<file path="config.mk">
export PLATFORM = asap7
export DESIGN_NAME = ili9341_init_seq_flat
export DESIGN_NICKNAME = d
export VERILOG_FILES = /design/src/rtl/ili9341_init_seq_if.sv /design/src/rtl/ili9341_init_seq.sv /design/src/flat_wrapper.sv
export SDC_FILE = /design/constraint.sdc
export NUM_CORES = 1
export LEC_CHECK = 0
export BUFFER_PORTS_ARGS = -buffer_cell BUFx2_ASAP7_75t_R
export CAP_MARGIN = 20
export CORE_ASPECT_RATIO = 0.9
export CORE_MARGIN = 3
export CORE_UTILIZATION = 65
export CORNER = WC
export CTS_CLUSTER_DIAMETER = 5
export DETAILED_ROUTE_END_ITERATION = 8
export GPL_TIMING_DRIVEN = 0
export PLACE_DENSITY = 0.94
export SLEW_MARGIN = 0
export SYNTH_ARGS = -nofsm -noshare
export SYNTH_HDL_FRONTEND = slang
export SYNTH_SLANG_ARGS = --single-unit
</file>
<file path="constraint.sdc">
# times in ps, capacitances in fF
create_clock -name clk -period 1599 [get_ports clk]
set_input_delay 0 -clock clk [delete_from_list [all_inputs] [get_ports clk]]
set_output_delay 0 -clock clk [all_outputs]
set_load 3 [all_outputs]
</file>
<file path="src/rtl/ili9341_init_seq_if.sv">
// Interface for the ILI9341 power-up sequencer. It groups start control,
// the panel-reset handshake, the SPI byte stream and the status outputs.
`timescale 1ns/1ps
interface ili9341_init_seq_if;
    logic       i_start;
    logic       o_reset_ena;
    logic       o_reset_val;
    logic       i_reset_sent;
    logic       o_spi_valid;
    logic       o_spi_dc;
    logic [7:0] o_spi_data;
    logic       i_spi_ready;
    logic       i_spi_done;
    logic       o_busy;
    logic       o_init_done;
    logic [3:0] o_cmd_idx;

    modport master (
        input  i_start, i_reset_sent, i_spi_ready, i_spi_done,
        output o_reset_ena, o_reset_val, o_spi_valid, o_spi_dc, o_spi_data,
               o_busy, o_init_done, o_cmd_idx
    );

    modport slave (
        output i_start, i_reset_sent, i_spi_ready, i_spi_done,
        input  o_reset_ena, o_reset_val, o_spi_valid, o_spi_dc, o_spi_data,
               o_busy, o_init_done, o_cmd_idx
    );
endinterface

</file>
<file path="src/rtl/ili9341_init_seq.sv">
// ILI9341 power-up sequencer: requests a panel reset, then walks a fixed
// command table, sending SPI bytes and timing millisecond delays.
`timescale 1ns/1ps
module ili9341_init_seq #(
    parameter int CLK_PER_MS = 4000,
    parameter int ROM_DEPTH  = 16
) (
    input  logic clk,
    input  logic rst,
    ili9341_init_seq_if.master bus
);
    localparam int IDX_W = $clog2(ROM_DEPTH);
    localparam int SUB_W = (CLK_PER_MS > 1) ? $clog2(CLK_PER_MS) : 1;

    localparam logic [1:0] T_CMD   = 2'b00;
    localparam logic [1:0] T_DATA  = 2'b01;
    localparam logic [1:0] T_DELAY = 2'b10;
    localparam logic [1:0] T_END   = 2'b11;

    typedef enum logic [3:0] {
        S_IDLE,
        S_RST_REQ,
        S_RST_WAIT,
        S_FETCH,
        S_DECODE,
        S_SEND,
        S_XFER,
        S_DELAY,
        S_DONE
    } state_t;

    state_t             state, state_n;
    logic [IDX_W-1:0]   idx, idx_n;
    logic [9:0]         word, word_n;
    logic [7:0]         ms_cnt, ms_n;
    logic [SUB_W-1:0]   sub_cnt, sub_n;

    // The last table slot always reads as END so the index can never wrap.
    function automatic logic [9:0] rom_read(input logic [IDX_W-1:0] a);
        logic [9:0] w;
        case (int'(a))
            0:       w = {T_CMD,   8'h01};
            1:       w = {T_DELAY, 8'd5};
            2:       w = {T_CMD,   8'h28};
            3:       w = {T_CMD,   8'h3A};
            4:       w = {T_DATA,  8'h55};
            5:       w = {T_CMD,   8'h36};
            6:       w = {T_DATA,  8'h48};
            7:       w = {T_CMD,   8'h11};
            8:       w = {T_DELAY, 8'd120};
            9:       w = {T_CMD,   8'h29};
            default: w = {T_END,   8'h00};
        endcase
        if (int'(a) >= ROM_DEPTH - 1) begin
            w = {T_END, 8'h00};
        end
        return w;
    endfunction

    always_ff @(posedge clk) begin
        if (rst) begin
            state   <= S_IDLE;
            idx     <= '0;
            word    <= '0;
            ms_cnt  <= '0;
            sub_cnt <= '0;
        end else begin
            state   <= state_n;
            idx     <= idx_n;
            word    <= word_n;
            ms_cnt  <= ms_n;
            sub_cnt <= sub_n;
        end
    end

    always_comb begin
        state_n = state;
        idx_n   = idx;
        word_n  = word;
        ms_n    = ms_cnt;
        sub_n   = sub_cnt;
        case (state)
            S_IDLE, S_DONE: begin
                if (bus.i_start) begin
                    state_n = S_RST_REQ;
                    idx_n   = '0;
                end
            end
            S_RST_REQ: state_n = S_RST_WAIT;
            S_RST_WAIT: begin
                if (bus.i_reset_sent) begin
                    state_n = S_FETCH;
                end
            end
            S_FETCH: begin
                word_n  = rom_read(idx);
                state_n = S_DECODE;
            end
            S_DECODE: begin
                case (word[9:8])
                    T_CMD, T_DATA: state_n = S_SEND;
                    T_DELAY: begin
                        if (word[7:0] == 8'd0) begin
                            idx_n   = idx + 1'b1;
                            state_n = S_FETCH;
                        end else begin
                            ms_n    = word[7:0];
                            sub_n   = SUB_W'(CLK_PER_MS - 1);
                            state_n = S_DELAY;
                        end
                    end
                    default: state_n = S_DONE;
                endcase
            end
            S_SEND: begin
                if (bus.i_spi_ready) begin
                    state_n = S_XFER;
                end
            end
            S_XFER: begin
                if (bus.i_spi_done) begin
                    idx_n   = idx + 1'b1;
                    state_n = S_FETCH;
                end
            end
            // Each millisecond is CLK_PER_MS cycles of the sub counter.
            S_DELAY: begin
                if (sub_cnt == '0) begin
                    if (ms_cnt == 8'd1) begin
                        idx_n   = idx + 1'b1;
                        state_n = S_FETCH;
                    end else begin
                        ms_n  = ms_cnt - 8'd1;
                        sub_n = SUB_W'(CLK_PER_MS - 1);
                    end
                end else begin
                    sub_n = sub_cnt - 1'b1;
                end
            end
            default: state_n = S_IDLE;
        endcase
    end

    assign bus.o_reset_ena = (state == S_RST_REQ);
    assign bus.o_reset_val = 1'b0;
    assign bus.o_spi_valid = (state == S_SEND);
    assign bus.o_spi_dc    = word[8];
    assign bus.o_spi_data  = word[7:0];
    assign bus.o_busy      = (state != S_IDLE) && (state != S_DONE);
    assign bus.o_init_done = (state == S_DONE);
    assign bus.o_cmd_idx   = 4'(idx);
endmodule

</file>
<file path="src/flat_wrapper.sv">
// flat-port wrapper written by rule: the top's interface ports become plain ports
module ili9341_init_seq_flat 
#(
    parameter int CLK_PER_MS = 4000,
    parameter int ROM_DEPTH  = 16
)
  (clk, rst, bus_i_start, bus_i_reset_sent, bus_i_spi_ready, bus_i_spi_done, bus_o_reset_ena, bus_o_reset_val, bus_o_spi_valid, bus_o_spi_dc, bus_o_spi_data, bus_o_busy, bus_o_init_done, bus_o_cmd_idx);
  ili9341_init_seq_if bus_i ();
  input  logic clk;
  input  logic rst;
  input wire logic [$bits(bus_i.i_start)-1:0] bus_i_start;
  input wire logic [$bits(bus_i.i_reset_sent)-1:0] bus_i_reset_sent;
  input wire logic [$bits(bus_i.i_spi_ready)-1:0] bus_i_spi_ready;
  input wire logic [$bits(bus_i.i_spi_done)-1:0] bus_i_spi_done;
  output wire logic [$bits(bus_i.o_reset_ena)-1:0] bus_o_reset_ena;
  output wire logic [$bits(bus_i.o_reset_val)-1:0] bus_o_reset_val;
  output wire logic [$bits(bus_i.o_spi_valid)-1:0] bus_o_spi_valid;
  output wire logic [$bits(bus_i.o_spi_dc)-1:0] bus_o_spi_dc;
  output wire logic [$bits(bus_i.o_spi_data)-1:0] bus_o_spi_data;
  output wire logic [$bits(bus_i.o_busy)-1:0] bus_o_busy;
  output wire logic [$bits(bus_i.o_init_done)-1:0] bus_o_init_done;
  output wire logic [$bits(bus_i.o_cmd_idx)-1:0] bus_o_cmd_idx;
  assign bus_i.i_start = bus_i_start;
  assign bus_i.i_reset_sent = bus_i_reset_sent;
  assign bus_i.i_spi_ready = bus_i_spi_ready;
  assign bus_i.i_spi_done = bus_i_spi_done;
  assign bus_o_reset_ena = bus_i.o_reset_ena;
  assign bus_o_reset_val = bus_i.o_reset_val;
  assign bus_o_spi_valid = bus_i.o_spi_valid;
  assign bus_o_spi_dc = bus_i.o_spi_dc;
  assign bus_o_spi_data = bus_i.o_spi_data;
  assign bus_o_busy = bus_i.o_busy;
  assign bus_o_init_done = bus_i.o_init_done;
  assign bus_o_cmd_idx = bus_i.o_cmd_idx;
  ili9341_init_seq #(.CLK_PER_MS(CLK_PER_MS), .ROM_DEPTH(ROM_DEPTH)) u_core (.clk(clk), .rst(rst), .bus(bus_i));
endmodule
</file>
==> impl_metrics.tcl, run 1 <==
set metrics [dict create \
    status "completed" \
    avgViaCountPerCell 7.22 \
    drc_errors 0 \
    nets 351 \
    finalWirelength_um 732 \
    netlist_instances 315 \
    vdd_drop_max_v 0.000671 \
    drive_gt1_frac 0.373 \
    mostFrequentLayoutCells "BUFx2 (51), DFFHQNx1 (46), INVx1 (35)" \
    worst-endpoint-arrival_ps 664 \
    layout_commonest_cell "BUFx2" \
    postCtsResizedCells 0 \
    cts_tree "done" \
    start_kind "flop" \
    io_pins 24 \
    period_needed_ps 598 \
    endpoint_kind "flop" \
    clockBufferDepth 2 \
    path_buf_inv 4 \
    hpwl_um 564 \
    diodes 0 \
    num_rows 26 \
    core-area_um2 56.9 \
    numPortBuffers 20 \
    yosys_warnings 1 \
    period_share 0.374 \
    dp.cells 388 \
    clk_pin_slew_ps 67 \
    crit_type "reg2reg" \
    max_freq_mhz 1670 \
    drt_iter0_markers 82 \
    syn_to_final_growth_pct 9.68 \
    first_pass_iters 4 \
    place_congestion 0.542 \
    worst_path_most_repeated_cell "BUFx3" \
    vias 2873 \
    grt_pass1_wl_mm 1.20 \
    synth_area_um2 39.0 \
    p_leak_nw 616 \
    grt_pass1_vias 2645 \
    yosysUniqueCellTypes 36 \
    finalClockSkew_ps 9.39 \
    cp_slowest_cell "DFFHQNx1" \
    hold_viol_final 0 \
    synth_area_leaders "DFFHQNx1 (34%), OA21x2 (5.0%), BUFx2 (4.5%)" \
    chipHeight_um 13.3 \
    maxSlewViolCount 0 \
    track_usage 0.0480 \
    ys_seq_area_frac 0.344 \
    path_cells "BUFx3, INVx1, OR5x1, AO22x1, AOI21x1, BUFx3, AND5x1, OA211x2, BUFx2" \
    dieArea_um2 189 \
    finalSetupViolations 0 \
    critPathMaxStageDelay_ps 107 \
    layoutNonFillerInstCount 398 \
    wl_per_cell_um 1.84 \
    rsz0062_at_grt "no" \
    crit_family "buffers and inverters" \
    cts.sinks 46 \
    p_per_area_nw_per_um2 2100 \
    worstMarginPinSlew_ps 128 \
    tns_ps 0 \
    ant_nets 0 \
    synth_top_area_frac 0.344 \
    synth.avg_cell_area_um2 0.124 \
    max_cap_viol_count 0 \
    grt_max_degree 16 \
    clock-root-buffer "BUFx2" \
    critical_path_required_ps 1666 \
    slew_headroom 0.601 \
    die_w_um 14.2 \
    hold_path_class "in2reg" \
    initial_utilization 0.686 \
    grt.overflow.total 0 \
    cts_buffers 5 \
    ys_seq_elements 46 \
    crit_fanout 10 \
    insertion_delay_ps 87 \
    ctsHtreeMaxLevel 2 \
    yosys.area.top_type "DFFHQNx1" \
]
[through the flow]
| stage | worst slack [ps] | total power (W) | instance area, um^2 | hold WS [ps] | utilization |
|---|---|---|---|---|---|
| floorplan | 1061 | 0.0000727 | 39.0 | 52.0 | - |
| global placement | 1028 | 0.0000776 | 42.0 | 63.3 | 0.739 |
| detailed placement | 1023 | 0.0000782 | 42.0 | 64.2 | 0.739 |
| CTS | 1008 | 0.0000897 | 42.8 | 4.80 | 0.752 |
| global route | 979 | 0.0000930 | 42.8 | 6.91 | 0.752 |
| finish | 1001 | 0.0000899 | 42.8 | 6.89 | 0.752 |
[worst min-delay path, delay by kind of cell]
family / cells / cell delay, ps
compound gates: 1 / 25
buf+inv: 4 / 100
[path summary, 6_finish.rpt]
path,cells after the start,start,slack (ps),end
setup reg to reg,9,u_core.state[0]$_SDFFE_PP0P_,1001,u_core.sub_cnt[6]$_SDFFE_PP0P_
setup / recovery,9,u_core.state[0]$_SDFFE_PP0P_,1001,u_core.sub_cnt[6]$_SDFFE_PP0P_
hold reg to reg,2,flop,87,u_core.word[8]$_SDFFE_PP0P_
hold / removal,5,rst,7,u_core.ms_cnt[5]$_SDFFE_PP0P_
[power breakdown]
| group | internal, W | switching (W) |
|---|---|---|
| clock network | 0.00000335 | 0.00000912 |
| registers | 0.0000318 | 0.00000244 |
| logic | 0.0000198 | 0.0000228 |
[cells by family after synthesis]
logic type	count (synthesis)	synth area share
other cells	1	0.00112
xor+xnor	6	0.0247
compound gates	84	0.258
simple gates	111	0.271
flops	46	0.344
buf+inv	67	0.101
[metal layers]
metal | wire length [um] | part of all wire | GRT usage | vias up
M1 | - | - | - | 1159
M2 | 258 | 0.35 | 0.0996 | 1529
M3 | 376 | 0.51 | 0.0979 | 164
M4 | 82 | 0.11 | 0.0231 | 21
M5 | 14 | 0.019 | 0.0112 | 0
M6 | 0 | 0 | 0 | 0
M7 | 0 | 0 | 0 | -
[synthesized netlist by cell type]
master    count
AOI211x1      1
TIELOx1       1
INVx1        35
AO21x2        1
NAND2x1      12
AO33x2        1
AND4x2        2
AO32x1        5
BUFx6f        1
NOR2x1       19
INVx2         3
NOR3x1        2
OA211x2      11
AO221x1       6
OR5x1         3
AO211x2       2
AOI22x1       1
AND5x1        4
AOI21x1       7
OAI22x1       8
BUFx3         4
AND4x1       13
AO22x1        1
OA31x2        2
OR2x2         4
DFFHQNx1     46
BUFx2        24
AO21x1       15
OA21x2       19
OR3x1         9
OAI21x1       4
XNOR2x2       6
OR4x1         4
AND3x1       17
NAND3x1       3
AND2x2       19
[timing repair]
item / 4_1_cts / 5_1_grt
endpoints found under the hold margin: 7 / 0
setup buffers: 0 / 0
hold buffers: 2 / 0
[layout make-up]
class                      instances  area (um^2)
tap                               52         1.52
inverter                          38         1.71
tie                                2       0.0875
sequential                        46         13.4
fill                             307         14.1
clock inverter                     3        0.248
buffer                            29         2.25
timing repair buffer              22         1.60
multi-input combinational        201         21.6
clock buffer                       5        0.365
No activity file was read; power rests on OpenSTA's default activity.
==> run 2: changes to the inputs <==
--- a/config.mk
+++ b/config.mk
@@ -5,16 +5,17 @@
 export SDC_FILE = /design/constraint.sdc
 export NUM_CORES = 1
 export LEC_CHECK = 0
+export ABC_AREA = 1
 export BUFFER_PORTS_ARGS = -buffer_cell BUFx2_ASAP7_75t_R
 export CAP_MARGIN = 20
 export CORE_ASPECT_RATIO = 0.9
 export CORE_MARGIN = 3
-export CORE_UTILIZATION = 65
+export CORE_UTILIZATION = 61
 export CORNER = WC
 export CTS_CLUSTER_DIAMETER = 5
 export DETAILED_ROUTE_END_ITERATION = 8
 export GPL_TIMING_DRIVEN = 0
-export PLACE_DENSITY = 0.94
+export PLACE_DENSITY = 0.89
 export SLEW_MARGIN = 0
 export SYNTH_ARGS = -nofsm -noshare
 export SYNTH_HDL_FRONTEND = slang
==> constraint.sdc (replaced) <==
# times in ps, capacitances in fF
create_clock -name clk -period 570 [get_ports clk]
set_input_delay 0 -clock clk [delete_from_list [all_inputs] [get_ports clk]]
set_output_delay 0 -clock clk [all_outputs]
set_load 3 [all_outputs]
==> run 2 against run 1 <==
Net effect:
- worst setup slack lost 980 ps
- clock power rose to 4.9 times the previous value
- cell count rose by 18%
- combinational power grew to 3.2 times the previous value
- via count grew 7.0%
- critical path type unchanged
- highest routed layer unchanged
==> impl_metrics.tcl, run 2 <==
set metrics [dict create \
    p_leak_nw 710 \
    max_cap_viol_count 0 \
    clk_pin_slew_ps 71 \
    comb_power_share 0.469 \
    hold_viol_final 0 \
    vias 3073 \
    cts.sinks 46 \
    diodes 0 \
    start_kind "flop" \
    critPathMaxStageDelay_ps 117 \
    busiest_layer "M3" \
    p_per_area_nw_per_um2 5850 \
    finalClockSkew_ps 9.93 \
    grt_pass1_wl_mm 1.33 \
    die_w_um 15.0 \
    layout_commonest_cell "BUFx2" \
    dp.cells 450 \
    fillers 374 \
    yosys.area.top_type "DFFHQNx1" \
    place_area_um2 48.0 \
    hpwl_um 646 \
    grt_pass1_vias 2852 \
    switchingPower_w 0.000114 \
    tns_ps 0 \
    grt_use_m2 0.0991 \
    use_m3 0.101 \
    critical_path_required_ps 634 \
    core-area_um2 70.2 \
    synth_area_leaders "DFFHQNx1 (30%), NOR2x1 (8.6%), NAND2x1 (7.0%)" \
    vdd_drop_max_v 0.00227 \
    io_pins 24 \
    place_congestion 0.551 \
    yosys_warnings 1 \
    numPortBuffers 21 \
    ctsHtreeMaxLevel 2 \
    crit_family "simple AND/OR/NAND/NOR gates" \
    synth_top_area_frac 0.300 \
    cp_slowest_cell "DFFHQNx1" \
    path_cells "NAND2x1, NOR2x2, NAND2x2, OAI21x1, INVx2, NOR2x2, NAND2x2, NOR2x1, OAI21x1, BUFx3, NAND3x1, NAND2x1" \
    num_rows 29 \
    period_needed_ps 547 \
    worst-endpoint-arrival_ps 611 \
    insertion_delay_ps 88 \
    drc_errors 0 \
    nets 418 \
    finalWirelength_um 814 \
    yosysUniqueCellTypes 35 \
    drive_gt1_frac 0.334 \
    chipHeight_um 14.1 \
    synth.avg_cell_area_um2 0.121 \
    syn_to_final_growth_pct 12.6 \
    layoutNonFillerInstCount 471 \
    maxSlewViolCount 0 \
    mostFrequentLayoutCells "BUFx2 (57), DFFHQNx1 (46), INVx1 (45)" \
    avgViaCountPerCell 6.52 \
    cts_buffers 5 \
    drt_iter0_markers 53 \
    stdcell_area_um2 50.3 \
    dieArea_um2 212 \
    initial_utilization 0.637 \
    ant_nets 0 \
    rsz0062_at_grt "no" \
    p_int_w 0.000180 \
    netlist_instances 370 \
    sw_frac_of_total 0.386 \
    wl_per_cell_um 1.73 \
    status "completed" \
    track_usage 0.0469 \
    cts_tree "done" \
    ys_seq_area_frac 0.300 \
    synth_ff_type "DFFHQNx1" \
    synth_common_cells "DFFHQNx1 (46), INVx1 (46), NOR2x1 (44)" \
    max_freq_mhz 1830 \
    period_share 0.959 \
    crit_type "reg2reg" \
    path_buf_inv 2 \
    grt_max_degree 16 \
    endpoint_kind "flop" \
    hold_path_class "in2reg" \
    clockBufferDepth 2 \
    m4_usage 0.0133 \
    clock-root-buffer "BUFx2" \
    sequentialPowerShare 0.322 \
    slew_headroom 0.522 \
    finalSetupViolations 0 \
    p_clk_frac 0.209 \
    async_reset_ff_frac 0 \
    ys_seq_elements 46 \
    worstMarginPinSlew_ps 153 \
    first_pass_iters 3 \
    crit_fanout 7 \
    synth_area_um2 44.7 \
    grt.overflow.total 0 \
]
-- run 2: cell types whose count changed after synthesis, moves of 8 or more --
cell     delta
NAND2x2     +8
OAI21x1    +16
AND4x1     -11
NOR2x1     +25
AOI21x1    +16
AND3x1     -10
INVx1      +11
NAND2x1    +24
-- run 2: worst reg2reg max path, stage delays in order, from the launching register on --
cell	delay (ps)
DFFHQNx1	117
NAND2x1	42
NOR2x2	33
NAND2x2	32
OAI21x1	34
INVx2	31
NOR2x2	33
NAND2x2	33
NOR2x1	23
OAI21x1	55
BUFx3	53
NAND3x1	19
NAND2x1	19
-- run 2: cell type report --
cell class,count,area [um^2],area share
multi-input combinational,246,26.8,0.533
tie,2,0.0875,0.00174
clock buffer,7,1.24,0.0246
tap,58,1.69,0.0336
inverter,52,2.41,0.0478
clock inverter,1,0.0729,0.00145
sequential,46,13.4,0.267
buffer,25,2.08,0.0414
timing repair buffer,34,2.49,0.0496
-- run 2: cells by family (layout without fill, tap and decap cells) --
family | after synthesis | count (layout) | synth area share
AND/OR/NAND/NOR | 134 | 134 | 0.303
other | 1 | 2 | 0.000979
buffers and inverters | 77 | 119 | 0.100
flip-flops | 46 | 46 | 0.300
AO/OA/AOI/OAI | 101 | 101 | 0.256
XOR/XNOR | 11 | 11 | 0.0395
-- run 2: stage by stage --
step	hold slack (ps)	utilization	power (W)	worst slack (ps)
3_3_place_gp	37.6	0.683	0.000229	1.48
4_1_cts	5.32	0.707	0.000290	2.62
3_5_place_dp	38.1	0.683	0.000232	-4.76
6_report	4.13	0.717	0.000294	23.4
5_1_grt	4.65	0.717	0.000303	4.07
2_1_floorplan	0.470	-	0.000216	37.6
-- run 2: power by group through the flow --
| stage | logic [W] | clock network [W] | registers [W] |
|---|---|---|---|
| after CTS | 0.000134 | 0.0000612 | 0.0000949 |
| after detailed placement | 0.000133 | 0 | 0.0000984 |
| after floorplan | 0.000118 | 0 | 0.0000975 |
| after global placement | 0.000131 | 0 | 0.0000981 |
| after global routing | 0.000144 | 0.0000637 | 0.0000953 |
| final | 0.000138 | 0.0000615 | 0.0000947 |
-- run 2: final timing paths --
kind | from | end | slack [ps] | cells past startpoint
max | u_core.sub_cnt[3]$_SDFFE_PP0P_ | flop | 23 | 12
min | bus_i_spi_ready | u_core.state[2]$_SDFFE_PP0P_ | 4 | 5
max reg2reg | u_core.sub_cnt[3]$_SDFFE_PP0P_ | flop | 23 | 12
min reg2reg | flop | u_core.word[9]$_SDFFE_PP0P_ | 73 | 1
-- run 2: repair_timing --
item	in CTS	in global routing
gates cloned	0	0
hold endpoints to repair	10	0
setup buffers	2	8
hold buffers	3	0
pin swaps	1	3
setup endpoints to repair	6	12
resized for setup	0	2
-- run 2: routing by layer --
| metal | wire length (um) | up-vias |
|---|---|---|
| M1 | - | 1266 |
| M7 | 0 | - |
| M5 | 21 | 0 |
| M6 | 0 | 0 |
| M2 | 312 | 1665 |
| M4 | 65 | 20 |
| M3 | 414 | 122 |
==> run 3: changes to the inputs <==
--- a/config.mk
+++ b/config.mk
@@ -6,16 +6,16 @@
 export NUM_CORES = 1
 export LEC_CHECK = 0
 export ABC_AREA = 1
-export BUFFER_PORTS_ARGS = -buffer_cell BUFx2_ASAP7_75t_R
 export CAP_MARGIN = 20
 export CORE_ASPECT_RATIO = 0.9
 export CORE_MARGIN = 3
-export CORE_UTILIZATION = 61
+export CORE_UTILIZATION = 45
 export CORNER = WC
 export CTS_CLUSTER_DIAMETER = 5
 export DETAILED_ROUTE_END_ITERATION = 8
+export DONT_BUFFER_PORTS = 1
 export GPL_TIMING_DRIVEN = 0
-export PLACE_DENSITY = 0.89
+export PLACE_DENSITY = 0.69
 export SLEW_MARGIN = 0
 export SYNTH_ARGS = -nofsm -noshare
 export SYNTH_HDL_FRONTEND = slang
==> constraint.sdc (replaced) <==
# times in ps, capacitances in fF
create_clock -name clk -period 640 [get_ports clk]
set_input_delay 0 -clock clk [delete_from_list [all_inputs] [get_ports clk]]
set_output_delay 0 -clock clk [all_outputs]
set_load 3 [all_outputs]
==> run 3 against run 2 <==
Net effect:
- global-route usage decreased by 0.72 points
- highest routed layer unchanged
- critical path type unchanged
- worst hold slack improved by 2.1 ps
- count of clock-buffer cells in the layout unchanged
- flip-flop and latch count unchanged
- largest cell class unchanged
==> impl_metrics.tcl, run 3 (synthesized netlist as in run 2, its figures left out) <==
set metrics [dict create \
    status "completed" \
    cts_buffers 5 \
    dp.cells 439 \
    nets 389 \
    p_total_w 0.000237 \
    wl_per_cell_um 1.78 \
    numPortBuffers 0 \
    tns_ps 0 \
    routed-wl-m3_um 378 \
    vias 2892 \
    crit_fanout 9 \
    start_kind "flop" \
    diodes 0 \
    r2r_slack_ps 48 \
    p_leak_nw 646 \
    clockBufferDepth 2 \
    finalSetupViolations 0 \
    grt_max_degree 14 \
    worstMarginPinSlew_ps 164 \
    io_pins 24 \
    slew_headroom 0.486 \
    clk_pin_slew_ps 67 \
    drive_gt1_frac 0.277 \
    crit_family "simple AND/OR/NAND/NOR gates" \
    first_pass_iters 2 \
    chipHeight_um 15.5 \
    hpwl_um 643 \
    rsz0062_at_grt "no" \
    die_w_um 16.5 \
    ant_nets 0 \
    vdd_drop_max_v 0.00261 \
    rr_worst_depth 11 \
    cts_tree "done" \
    clock-root-buffer "BUFx2" \
    postCtsResizedCells 0 \
    track_usage 0.0397 \
    cp_slowest_cell "DFFHQNx1" \
    path_buf_inv 2 \
    period_share 0.925 \
    dieArea_um2 255 \
    period_needed_ps 592 \
    max_cap_viol_count 0 \
    cts.sinks 46 \
    m4_length_um 58 \
    stdcell_area_um2 47.9 \
    wl_m2_um 334 \
    initial_utilization 0.465 \
    maxSlewViolCount 0 \
    drc_errors 0 \
    min_from "bus_i_spi_done" \
    crit_type "reg2reg" \
    num_rows 34 \
    critical_path_required_ps 705 \
    max_freq_mhz 1690 \
    mostFrequentLayoutCells "INVx1 (46), DFFHQNx1 (46), NOR2x1 (44)" \
    avgViaCountPerCell 6.41 \
    insertion_delay_ps 86 \
    hold_path_class "in2reg" \
    layoutNonFillerInstCount 451 \
    hold_depth 4 \
    r2r_start "u_core.sub_cnt[0]$_SDFFE_PP0P_" \
    finalClockSkew_ps 10.7 \
    syn_to_final_growth_pct 7.08 \
    core-area_um2 96.2 \
    ctsHtreeMaxLevel 2 \
    drt_iter0_markers 40 \
    grt.overflow.total 0 \
    place_area_um2 46.7 \
    critPathMaxStageDelay_ps 121 \
    endpoint_kind "flop" \
    hold_viol_final 0 \
    grt_pass1_vias 2712 \
    finalWirelength_um 803 \
    min_to "u_core.state[0]$_SDFFE_PP0P_" \
    grt_pass1_wl_mm 1.33 \
    p_per_area_nw_per_um2 4960 \
    path_cells "NAND2x2, NOR2x2, NAND2x2, OAI21x1, INVx2, NOR2x2, NAND2x2, NOR2x1, OAI21x1, OA211x2, BUFx2" \
    worst_path_most_repeated_cell "NAND2x2" \
    place_congestion 0.557 \
    worst-endpoint-arrival_ps 657 \
]
run 3: area by class of cell:
class | instances | area (um^2)
tie cells | 2 | 0.0875
inverters | 52 | 2.39
plain buffers | 25 | 2.08
flip-flops and latches | 46 | 13.4
repair buffers | 5 | 0.365
clock buffers | 7 | 0.773
multi-input cells | 246 | 26.8
fillers | 495 | 48.3
well taps | 68 | 1.98
run 3: repair_timing:
action / CTS / global route
setup buffers: 0 / 0
hold buffers: 5 / 0
hold endpoints to repair: 22 / 0
run 3: stage by stage:
stage          worst slack (ps)  hold WS (ps)  utilization
6_report                   47.9          6.19        0.498
5_1_grt                    22.8          4.27        0.498
4_1_cts                    47.5          2.82        0.498
3_5_place_dp               63.5          4.90        0.486
3_3_place_gp               65.9          4.72        0.486
2_1_floorplan               108         0.470            -
run 3: worst max path at each step:
stage                                        start   end  slack (ps)  cells past startpoint
floorplan           u_core.sub_cnt[0]$_SDFFE_PP0P_  flop         108                     11
CTS                 u_core.sub_cnt[0]$_SDFFE_PP0P_  flop          48                     11
global placement    u_core.sub_cnt[0]$_SDFFE_PP0P_  flop          66                     11
global route        u_core.sub_cnt[0]$_SDFFE_PP0P_  flop          23                     12
finish              u_core.sub_cnt[0]$_SDFFE_PP0P_  flop          48                     11
detailed placement  u_core.sub_cnt[0]$_SDFFE_PP0P_  flop          63                     11
run 3: power by group:
| part | switching (W) | internal (W) |
|---|---|---|
| sequential | 0.00000559 | 0.0000787 |
| combinational | 0.0000696 | 0.0000453 |
| clock | 0.0000207 | 0.0000166 |
| total | 0.0000959 | 0.000141 |
run 3: worst register-to-register path, stage delays in order, from the launching register on:
cell,delay (ps)
DFFHQNx1,121
NAND2x2,48
NOR2x2,37
NAND2x2,33
OAI21x1,42
INVx2,34
NOR2x2,33
NAND2x2,31
NOR2x1,23
OAI21x1,76
OA211x2,65
BUFx2,27
run 3: metal layers:
layer / vias up / GRT usage / share of wire
M7: - / 0 / 0
M6: 0 / 0 / 0
M5: 0 / 0.0138 / 0.037
M4: 22 / 0.0124 / 0.072
M3: 100 / 0.0751 / 0.47
M2: 1563 / 0.0913 / 0.42
M1: 1207 / - / -
